--- src/rtl/aperture_scheduler.sv ---
// Aperture resolver and single-outstanding SDRAM request sequencer for A8 bus accesses.
// Also registers a priority mux of descriptor config readback.
module aperture_scheduler #(
  parameter int unsigned NUM_AP    = 16,
  parameter int unsigned RAMH      = 27,
  parameter logic [7:0]  CFG_SPACE = 8'hD7,
  parameter int unsigned TIMEOUT   = 255
) (
  input  logic                   clk,
  input  logic                   a8_rst_n,
  input  logic                   a8_rw,
  input  logic [15:0]            a8_addr,
  input  logic [7:0]             a8_data,
  input  logic                   aValid,
  input  logic                   wValid,
  input  logic [NUM_AP-1:0]      apInRange,
  input  logic [NUM_AP*8-1:0]    apLoPage,
  input  logic [NUM_AP*RAMH-1:0] apBaseAddr,
  input  logic [NUM_AP*8-1:0]    apCfg,
  input  logic [NUM_AP-1:0]      apCfgValid,
  output logic                   memReq,
  output logic                   memWrite,
  output logic [RAMH-1:0]        memAddr,
  output logic [7:0]             memWData,
  input  logic                   memAck,
  input  logic [7:0]             memRData,
  output logic [7:0]             rdData,
  output logic                   rdValid,
  output logic [7:0]             cfgData,
  output logic                   cfgValid,
  output logic                   busy,
  output logic                   timeout,
  output logic                   overrun
);

  typedef enum logic [1:0] {StIdle, StWdata, StReq} state_e;

  state_e          r_state;
  logic [7:0]      r_cnt;
  logic            r_rw;

  logic            w_hit;
  logic            w_expired;
  logic [7:0]      w_lo;
  logic [RAMH-1:0] w_base;
  logic [15:0]     w_off;
  logic [RAMH-1:0] w_addr;
  logic [7:0]      w_cfg;

  // Descending scan so the lowest set index is the last one written.
  always_comb begin
    w_lo   = '0;
    w_base = '0;
    w_cfg  = '0;
    for (int i = NUM_AP - 1; i >= 0; i--) begin
      if (apInRange[i]) begin
        w_lo   = apLoPage[i*8 +: 8];
        w_base = apBaseAddr[i*RAMH +: RAMH];
      end
      if (apCfgValid[i]) begin
        w_cfg = apCfg[i*8 +: 8];
      end
    end
  end

  assign w_hit     = aValid && (|apInRange) && (a8_addr[15:8] != CFG_SPACE);
  assign w_off     = {a8_addr[15:8] - w_lo, a8_addr[7:0]};
  assign w_addr    = w_base + RAMH'(w_off);
  assign w_expired = (r_cnt == 8'(TIMEOUT - 1));
  assign busy      = (r_state != StIdle);

  always_ff @(posedge clk or negedge a8_rst_n) begin
    if (!a8_rst_n) begin
      r_state  <= StIdle;
      r_cnt    <= '0;
      r_rw     <= 1'b0;
      memReq   <= 1'b0;
      memWrite <= 1'b0;
      memAddr  <= '0;
      memWData <= '0;
      rdData   <= 8'hFF;
      rdValid  <= 1'b0;
      cfgData  <= 8'hFF;
      cfgValid <= 1'b0;
      timeout  <= 1'b0;
      overrun  <= 1'b0;
    end else begin
      rdValid  <= 1'b0;
      cfgValid <= |apCfgValid;
      if (|apCfgValid) begin
        cfgData <= w_cfg;
      end
      if (w_hit && r_state != StIdle) begin
        overrun <= 1'b1;
      end
      case (r_state)
        StIdle: begin
          if (w_hit) begin
            memAddr <= w_addr;
            r_rw    <= a8_rw;
            r_cnt   <= '0;
            if (a8_rw) begin
              memWrite <= 1'b0;
              memReq   <= 1'b1;
              r_state  <= StReq;
            end else begin
              r_state  <= StWdata;
            end
          end
        end
        StWdata: begin
          if (wValid) begin
            memWData <= a8_data;
            memWrite <= 1'b1;
            memReq   <= 1'b1;
            r_cnt    <= '0;
            r_state  <= StReq;
          end else if (w_expired) begin
            timeout <= 1'b1;
            r_state <= StIdle;
          end else begin
            r_cnt <= r_cnt + 8'd1;
          end
        end
        StReq: begin
          // Ack is checked first so it wins over a coincident expiry.
          if (memAck) begin
            memReq <= 1'b0;
            if (r_rw) begin
              rdData  <= memRData;
              rdValid <= 1'b1;
            end
            r_state <= StIdle;
          end else if (w_expired) begin
            memReq  <= 1'b0;
            timeout <= 1'b1;
            if (r_rw) begin
              rdData  <= 8'hFF;
              rdValid <= 1'b1;
            end
            r_state <= StIdle;
          end else begin
            r_cnt <= r_cnt + 8'd1;
          end
        end
        default: r_state <= StIdle;
      endcase
    end
  end

endmodule

--- config.mk ---
export PLATFORM = asap7
export DESIGN_NAME = aperture_scheduler
export DESIGN_NICKNAME = d
export VERILOG_FILES = /design/src/rtl/aperture_scheduler.sv
export SDC_FILE = /design/constraint.sdc
export NUM_CORES = 1
export LEC_CHECK = 0
export BUFFER_PORTS_ARGS = -buffer_cell BUFx4_ASAP7_75t_R
export CAP_MARGIN = 10
export CORE_AREA = 1 1 26.8 27
export CORNER = TC
export DETAILED_ROUTE_END_ITERATION = 10
export DIE_AREA = 0 0 27.8 28
export GPL_ROUTABILITY_DRIVEN = 0
export SYNTH_ARGS = -nofsm -noshare
export SYNTH_HDL_FRONTEND = slang
export SYNTH_SLANG_ARGS = --single-unit
export TNS_END_PERCENT = 5
--- constraint.sdc ---
# times in ps, capacitances in fF
create_clock -name clk -period 1690 [get_ports clk]
set_input_delay 169 -clock clk [delete_from_list [all_inputs] [get_ports clk]]
set_output_delay 169 -clock clk [all_outputs]
set_load 1 [all_outputs]
== After elaboration in Yosys (flattened, before gate mapping) ==
Index checks and enable logic that the tools add are counted.

* Input bits: 758
* Output and inout bits: 58
* Bits in registers: 68
* Word-level logic and storage cells: 124

* Multiplexer cells: 80
* Reduce and logical (&&, ||, !) cells: 18
* Equality and inequality tests: 10
* Add/sub/neg operators: 3

{| class="wikitable"
|+ Operator list
! cell !! number
|-
| $mux W27 || 16
|-
| $mux W8 || 40
|-
| $reduce_or A16 Y1 || 2
|-
| $add A27 B16 Y27 || 1
|-
| $pmux W8 S3 || 1
|-
| $mux W1 || 14
|-
| $mux W2 || 5
|-
| $ne A2 B2 Y1 const B || 5
|-
| $reduce_and A3 Y1 || 3
|-
| $add A8 B1 Y8 const B || 1
|-
| $eq A8 B8 Y1 const B || 1
|-
| $ne A8 B8 Y1 const B || 1
|-
| $reduce_bool A2 Y1 || 4
|-
| $sub A8 B8 Y8 || 1
|-
| $pmux W2 S3 || 1
|-
| $reduce_and A5 Y1 || 1
|-
| $pmux W1 S2 || 2
|-
| $reduce_and A2 Y1 || 2
|-
| $reduce_and A4 Y1 || 1
|-
| $logic_and A1 B1 Y1 || 3
|-
| $ne A3 B3 Y1 const B || 1
|-
| $pmux W1 S3 || 1
|-
| $reduce_bool A3 Y1 || 1
|-
| $eq A2 B1 Y1 const B || 1
|-
| other kinds (2) || 2
|}

== Longest topological paths before layout ==
Gate-level depths: netlist of the first run.

* Word-level depth: 18
* Gate-level depth with buffers: 22
* Gate-level depth less buffers: 19

== Worst setup path after synthesis of the first run ==
OpenSTA, ideal clock, no wires.

* Kind: input to register
* Start point: input apInRange[8]
* End point: register memAddr[22]
* Arrival time: 801.2 ps
* Path slack: 869.1 ps
* Required time: 1670.3 ps
* Buffers on the path: 3
* Stages on the path: 21
* Library setup time: 19.7 ps
* Cell sequence: BUFx3 OR2x2 BUFx6f AO21x2 NOR2x1 OR5x1 AND2x2 INVx1 FAx1 INVx1 AND3x1 OR3x1 OR5x1 OR3x1 OA21x2 OR3x2 AO21x2 AO31x2 BUFx6f NAND3x1 AND3x2

* Cells in the longest elaborated chain, start to end: 11
* Elaborated cells on any way between the ends: 24
* Those cells by class: 2 x add/sub; 18 x mux; 4 x reduce/logical

{| class="wikitable"
|+ Ends and longest elaborated chain
! element !! RTL line !! text
|-
| start, declared || 16 || <nowiki>input logic [NUM_AP-1:0] apInRange,</nowiki>
|-
| $mux W8 (9 in a row) || 56 || <nowiki>if (apInRange[i]) begin</nowiki>
|-
| $sub A8 B8 Y8 || 67 || <nowiki>assign w_off = {a8_addr[15:8] - w_lo, a8_addr[7:0]};</nowiki>
|-
| $add A27 B16 Y27 || 68 || <nowiki>assign w_addr = w_base + RAMH'(w_off);</nowiki>
|-
| end signal, assigned || 99 || <nowiki>memAddr <= w_addr;</nowiki>
|-
| end, declared || 23 || <nowiki>output logic [RAMH-1:0] memAddr,</nowiki>
|}

Several ways; a longest one is shown, not always the timed one.
A chain may end at the register's enable or synchronous reset.

== Final worst setup path of the first run ==
* Start point: input apInRange[9]
* End point: register memAddr[22]

* Cells in the longest elaborated chain, start to end: 12
* Elaborated cells on any way between the ends: 26
* Those cells by class: 2 x add/sub; 20 x mux; 4 x reduce/logical

{| class="wikitable"
|+ Ends and longest elaborated chain
! element !! RTL line
|-
| $mux W8 (10 in a row) || 56
|-
| $sub A8 B8 Y8 || 67
|-
| $add A27 B16 Y27 || 68
|}

Several ways; a longest one is shown, not always the timed one.

==> results of run 1 <==
==> power groups by stage <==
stage / sequential, uW / clock, uW / combinational [uW]
after floorplan: 78.9 / 0 / 158
after global placement: 81.5 / 0 / 252
after detailed placement: 81.7 / 0 / 253
after CTS: 80.7 / 45.5 / 254
after global routing: 81.6 / 47.0 / 265
final: 80.5 / 44.9 / 253
==> cells by family after synthesis <==
logic type | after synthesis | share of synthesized area (%)
AO/OA/AOI/OAI | 755 | 48.8
AND/OR/NAND/NOR | 498 | 23.9
buffers and inverters | 305 | 9.72
flip-flops | 68 | 13.6
XOR/XNOR | 36 | 3.06
adder cells (fa/ha/maj) | 11 | 0.839
other | 1 | 0.0231
==> final timing paths <==
path | startpoint | end | slack, ps | cells after the start
setup / recovery | apInRange[9] | memAddr[22]$_DFFE_PN0P_ | 703 | 19
hold / removal | timeout$_DFFE_PN0P_ | timeout$_DFFE_PN0P_ | 55 | 1
setup reg to reg | r_state[0]$_DFFE_PN0P_ | r_cnt[7]$_DFFE_PN0P_ | 1275 | 9
hold reg to reg | timeout$_DFFE_PN0P_ | timeout$_DFFE_PN0P_ | 55 | 1
max in group asynchronous | a8_rst_n | cfgData[6]$_DFFE_PN1P_ | 1459 | 1
min in group asynchronous | a8_rst_n | memWData[0]$_DFFE_PN0P_ | 147 | 1
==> synth_stat cells, types with 18 or more instances <==
| master | instances | area [um2] |
|---|---|---|
| AND2x2 | 105 | 9.19 |
| AND3x1 | 53 | 4.64 |
| AO21x1 | 181 | 15.8 |
| AO221x1 | 79 | 11.5 |
| AO22x1 | 31 | 4.07 |
| AOI211x1 | 25 | 4.37 |
| AOI21x1 | 38 | 4.43 |
| AOI221x1 | 30 | 6.12 |
| AOI22x1 | 24 | 3.50 |
| BUFx2 | 98 | 7.14 |
| DFFASRHQNx1 | 68 | 25.8 |
| INVx1 | 170 | 7.44 |
| NAND2x1 | 129 | 11.3 |
| NOR2x1 | 43 | 3.76 |
| OA211x2 | 70 | 8.16 |
| OA21x2 | 138 | 14.1 |
| OAI21x1 | 73 | 8.51 |
| OAI22x1 | 18 | 2.62 |
| OR2x2 | 41 | 3.59 |
| OR3x1 | 69 | 6.04 |
| XNOR2x2 | 21 | 3.37 |
==> worst reg2reg max path, stage delays in order, from the launching register on <==
cell	delay, ps
DFFASRHQNx1	99
INVx1	34
OR3x1	37
AO21x1	32
OR3x1	40
OR2x2	32
OR3x1	39
OR2x2	30
XOR2x2	33
AND3x1	24
==> registers in the layout (all words and copies together), names as in the netlist <==
register	count
memAddr	27
timeout	1
r_state	2
rdValid	1
r_rw	1
rdData	8
cfgData	8
memReq	1
memWrite	1
overrun	1
memWData	8
r_cnt	8
cfgValid	1
==> metal layers <==
metal | vias to the layer above | track usage [%]
M7 | - | 0
M6 | 2 | 0
M5 | 4 | 5.80
M4 | 474 | 8.73
M3 | 1674 | 26.5
M2 | 11018 | 26.8
M1 | 7616 | -
==> final cells by class <==
class | instances | area (um2)
clock buffers | 12 | 2.16
clock inverters | 4 | 0.350
fillers | 3536 | 393
inverters | 176 | 7.80
multi-input cells | 1300 | 145
flip-flops and latches | 68 | 25.8
well taps | 241 | 7.03
tie cells | 68 | 2.97
repair buffers | 819 | 83.5
==> per-stage QoR <==
step	utilization [%]	hold WS [ps]	cells	area (um2)
3_3_place_gp	40.8	56.1	2672	272
5_1_grt	41.2	57.7	2688	275
6_report	41.2	55.0	2688	275
3_5_place_dp	40.8	56.6	2672	272
2_1_floorplan	-	53.5	1741	192
4_1_cts	41.2	56.2	2688	275
==> layout by cell type, fill, tap and decap left out, types with 31 or more instances in the layout <==
cell type	Yosys	layout
AND2x2	105	105
AND3x1	53	53
AO21x1	181	181
AO221x1	79	79
AO22x1	31	31
AOI21x1	38	38
BUFx4	0	815
DFFASRHQNx1	68	68
INVx1	170	170
NAND2x1	129	129
NOR2x1	43	43
OA211x2	70	70
OA21x2	138	138
OAI21x1	73	73
OR2x2	41	41
OR3x1	69	69
TIEHIx1	1	68
==> results.py, run 1 <==
metrics = {
    "clock_tree": {
        "cts_buffers": 9,
        "post_cts.repair.setup_buffers": 0,
        "clockRootBuffer": "BUFx8",
        "insertion_delay_ps": 53,
        "cts_tree": "done",
        "htreeDepth": 3,
        "clkTransAtPathRegs_ps": 16,
        "clock_sinks": 68,
        "cts_buffer_depth": 2,
        "cts_resized": 0,
        "cts_hold_buf": 0,
    },
    "critical_path": {
        "crit_path_top_delay_cell": "INVx1",
        "path_class": "in -> reg",
        "critPathCaptureType": "flop",
        "start_kind": "input pin",
        "cp_common_cell": "INVx1",
        "slowest_delay_ps": 133,
        "arrival_ps": 1022,
        "crit_buf_inv": 4,
        "required_ps": 1725,
        "cp_cell_sequence": "BUFx4, INVx1, OA21x2, NOR2x1, OR5x1, AND2x2, INVx1, FAx1, INVx1, AND3x1, OR3x1, OR5x1, OR3x1, OA21x2, OR3x2, AO21x2, AO31x2, NAND3x1, AND3x2",
        "crit_path_max_fanout": 48,
        "cp_top_family": "simple AND/OR/NAND/NOR gates",
    },
    "timing": {
        "tightest_slew_ps": 238,
        "slew_violations": 0,
        "rsz0062_at_grt": "no",
        "setup_ws_ps": 703,
        "max_clock_freq_mhz": 1010,
        "finalSetupViolCount": 0,
        "setup_tns_ps": 0,
        "max_slew_margin_pct": 25.7,
        "min_period_ps": 987,
        "hold_violations": 0,
        "fin_skew_ps": 3.61,
        "period_share_pct": 58.4,
    },
    "pwr": {
        "pwr-share-comb_pct": 66.9,
        "switching_power_uw": 138,
        "power.internal_uw": 240,
        "peakVddDrop_v": 0.000951,
        "p_seq_share_pct": 21.3,
        "leakagePower_uw": 0.225,
        "p_clk_share_pct": 11.9,
        "power_density_nw_per_um2": 1380,
        "power_uw": 379,
        "switching_share_pct": 36.5,
    },
    "synth": {
        "synth_flop_cell": "DFFASRHQNx1",
        "seq_area_frac_synth_pct": 13.6,
        "syn_area_per_cell_um2": 0.113,
        "synth_area_um2": 189,
        "yosysUniqueCellTypes": 50,
        "async_flop_share_pct": 100,
        "synth_cells": 1674,
        "synth_warnings": 1,
        "ys_ff_latch": 68,
    },
    "finish": {
        "fin_nets": 3202,
        "drive_gt1_share_pct": 52.6,
        "diodes": 0,
        "syn_to_final_growth_pct": 45.1,
    },
    "floorplanning": {
        "die_area_um2": 778,
        "die_w_um": 27.8,
        "start_util_pct": 28.4,
        "die_y_um": 28,
        "rows": 96,
        "core_um2": 668,
        "ios": 816,
    },
    "routing": {
        "drc_errors": 0,
        "drtAntennaViolNets": 0,
        "vias": 20788,
        "wl_mm": 9.30,
        "drt_iter0_drc": 498,
        "dr.max_layer_used": "M7",
        "dr_wl_m4_mm": 1.41,
        "wl_m2_mm": 3.04,
        "wl_m3_mm": 4.16,
        "viasPerCell": 7.73,
        "wl_per_cell_um": 3.46,
        "first_pass_iters": 4,
    },
    "grt": {
        "grt_start_max_net_pins": 69,
        "grt_pass1_vias": 19499,
        "grt_usage_pct": 13.8,
        "overflow": 0,
        "grt_pass1_wl_mm": 12.9,
    },
    "min_path": {
        "hold_class": "reg -> reg",
    },
    "placed_design": {
        "dp_hpwl_mm": 8.15,
        "port_buffers": 815,
        "dpl_worst_slack_ps": 666,
    },
    "flow_run": {
        "maxCapViolCount": 0,
    },
    "status": {
        "status": "complete, no violations",
    },
}
Note: power is estimated with default switching activity, not from simulation.
==> run 2: changes to the inputs <==
- ABC_AREA: default -> 1
- clock period: 1690 -> 1027 ps (I/O delays scaled with it)
==> run 2 against run 1 <==
- clock power increased by 56%
- clock skew down 1.2 ps
- clock-buffer cell count unchanged
- utilization is 0.36 points lower
- first-iteration DRC count decreased by 9.4%
- area after synthesis down 2.1%
- critical path type unchanged
- highest routed layer unchanged
==> results.py, run 2 <==
metrics = {
    "status": {
        "status": "complete, no violations",
    },
    "timing": {
        "min_period_ps": 727,
        "hold_violations": 0,
        "finalSetupViolCount": 0,
        "slew_violations": 0,
        "fin_skew_ps": 2.38,
        "max_slew_margin_pct": 22.2,
        "max_clock_freq_mhz": 1380,
        "whs_ps": 55.1,
        "period_share_pct": 70.8,
        "tightest_slew_ps": 249,
        "rsz0062_at_grt": "no",
        "setup_tns_ps": 0,
    },
    "finish": {
        "fin_nets": 3277,
        "max_flop_register": "memAddr",
        "mostFrequentLayoutCells": "BUFx4 (815), INVx1 (329), AOI21x1 (167)",
        "diodes": 0,
        "syn_to_final_growth_pct": 47.0,
        "largest_register_ffs": 27,
        "stdcell_count": 2762,
        "fill_cells": 3598,
        "final_common_cell": "BUFx4",
        "drive_gt1_share_pct": 42.7,
    },
    "pwr": {
        "peakVddDrop_v": 0.00146,
        "power_density_nw_per_um2": 2270,
        "leakagePower_uw": 0.215,
    },
    "routing": {
        "drc_errors": 0,
        "wl_per_cell_um": 3.15,
        "drt_iter0_drc": 451,
        "viasPerCell": 7.22,
        "first_pass_iters": 5,
        "wl_mm": 8.71,
        "drtAntennaViolNets": 0,
        "vias": 19947,
    },
    "floorplanning": {
        "die_w_um": 27.8,
        "core_um2": 668,
        "rows": 96,
        "die_y_um": 28,
        "die_area_um2": 778,
        "start_util_pct": 27.8,
        "ios": 816,
    },
    "flow_run": {
        "maxCapViolCount": 0,
    },
    "synth": {
        "synth_area_um2": 185,
        "yosysUniqueCellTypes": 45,
        "yosysMostFrequentCell": "INVx1",
        "ys_ff_latch": 68,
        "synth_flop_cell": "DFFASRHQNx1",
        "synth_cells": 1729,
        "async_flop_share_pct": 100,
        "synth.largest_area_cell": "DFFASRHQNx1",
        "synthTopCellsByArea": "DFFASRHQNx1 (14%), AOI21x1 (11%), OAI21x1 (9.9%)",
        "synth_warnings": 1,
        "seq_area_frac_synth_pct": 13.9,
        "syn_area_per_cell_um2": 0.107,
        "synth.top_cell.area_share_pct": 13.9,
        "netlist_top_cells_count": "INVx1 (330), AOI21x1 (167), OAI21x1 (157), NOR2x1 (146), AO21x1 (128)",
    },
    "placed_design": {
        "dp_hpwl_mm": 7.78,
        "placed_cells": 2747,
        "port_buffers": 815,
    },
    "critical_path": {
        "reg2reg_slack_ps": 630,
        "critPathCaptureType": "flop",
        "path_class": "in -> reg",
        "crit_path_max_fanout": 43,
        "arrival_ps": 757,
        "required_ps": 1057,
        "start_kind": "input pin",
    },
    "clock_tree": {
        "clockRootBuffer": "BUFx8",
        "clkTransAtPathRegs_ps": 15,
        "htreeDepth": 3,
        "clock_sinks": 68,
        "insertion_delay_ps": 52,
        "cts_resized": 0,
        "cts_hold_buf": 0,
        "post_cts.repair.setup_buffers": 0,
        "cts_tree": "done",
        "cts_buffers": 9,
        "cts_buffer_depth": 2,
    },
    "grt": {
        "grt_pass1_wl_mm": 12.2,
        "grt_pass1_vias": 19209,
        "overflow": 0,
        "grt_start_max_net_pins": 69,
        "grt_usage_pct": 13.0,
    },
    "min_path": {
        "hold_class": "reg -> reg",
    },
}
[run 2: path summary, 6_finish.rpt]
check                                           from                      end  cells past startpoint
min in group asynchronous                   a8_rst_n  memWData[4]$_DFFE_PN0P_                      1
worst max register to register  r_cnt[6]$_DFFE_PN0P_    rdData[4]$_DFFE_PN1P_                     10
worst min-delay path             overrun$_DFFE_PN0P_      overrun$_DFFE_PN0P_                      1
max in group asynchronous                   a8_rst_n   cfgData[6]$_DFFE_PN1P_                      1
worst min register to register   overrun$_DFFE_PN0P_      overrun$_DFFE_PN0P_                      1
worst max-delay path                   apInRange[14]  memAddr[23]$_DFFE_PN0P_                     21
[run 2: per-stage QoR]
stage,utilization [%],area (um2),total power [uW],worst slack (ps)
CTS,40.8,272,622,310
global placement,40.4,270,548,271
detailed placement,40.4,270,551,252
finish,40.8,272,617,300
floorplan,-,188,389,432
global route,40.8,272,643,279
[run 2: final cells by class]
| cell class | count | area, um2 | area share [%] |
|---|---|---|---|
| tie cells | 68 | 2.97 | 1.09 |
| well taps | 241 | 7.03 | 2.58 |
| inverters | 339 | 15.0 | 5.51 |
| multi-input cells | 1211 | 136 | 49.8 |
| clock inverters | 3 | 0.233 | 0.0856 |
| clock buffers | 12 | 2.13 | 0.781 |
| repair buffers | 820 | 83.6 | 30.7 |
| flip-flops and latches | 68 | 25.8 | 9.46 |
[run 2: logic make-up after synthesis]
family,count (synthesis),share of synthesized area [%]
AOI/OAI and AO/OA,815,51.7
xor gates and xnor gates,32,2.77
adders and majority gates,5,0.433
buffers and inverters,449,12.9
DFF,68,13.9
other,1,0.0236
and+or+nand+nor,359,18.2
[run 2: layer usage]
metal / wire (um) / part of all wire (%) / track usage, % / vias to the layer above
M7: 2 / 0.023 / 0 / -
M6: 0 / 0 / 0 / 2
M5: 695 / 8.0 / 5.76 / 6
M4: 1330 / 15 / 8.19 / 456
M3: 3860 / 44 / 24.8 / 1648
M2: 2820 / 32 / 25.2 / 10308
M1: - / - / - / 7527
[run 2: worst max-delay path: stages]
cell and delay [ps]:
BUFx4 54, NOR2x1 108, NAND2x1 39, AOI21x1 16, OAI21x1 17, AOI21x1 13
OAI21x1 18, AOI21x1 18, AND2x4 26, FAx1 68, AO21x1 37, NAND2x1 22
INVx1 14, NAND2x1 16, OAI21x1 14, AOI21x1 28, OAI21x1 20, AOI21x1 37
NOR2x1 21, XOR2x2 30, AOI21x1 12
[run 2: report_power, final]
group          total, uW  switching [uW]  internal (uW)
Sequential           133            16.8            116
Clock               69.9            28.4           41.4
Combinational        414             195            219
Total                617             240            377
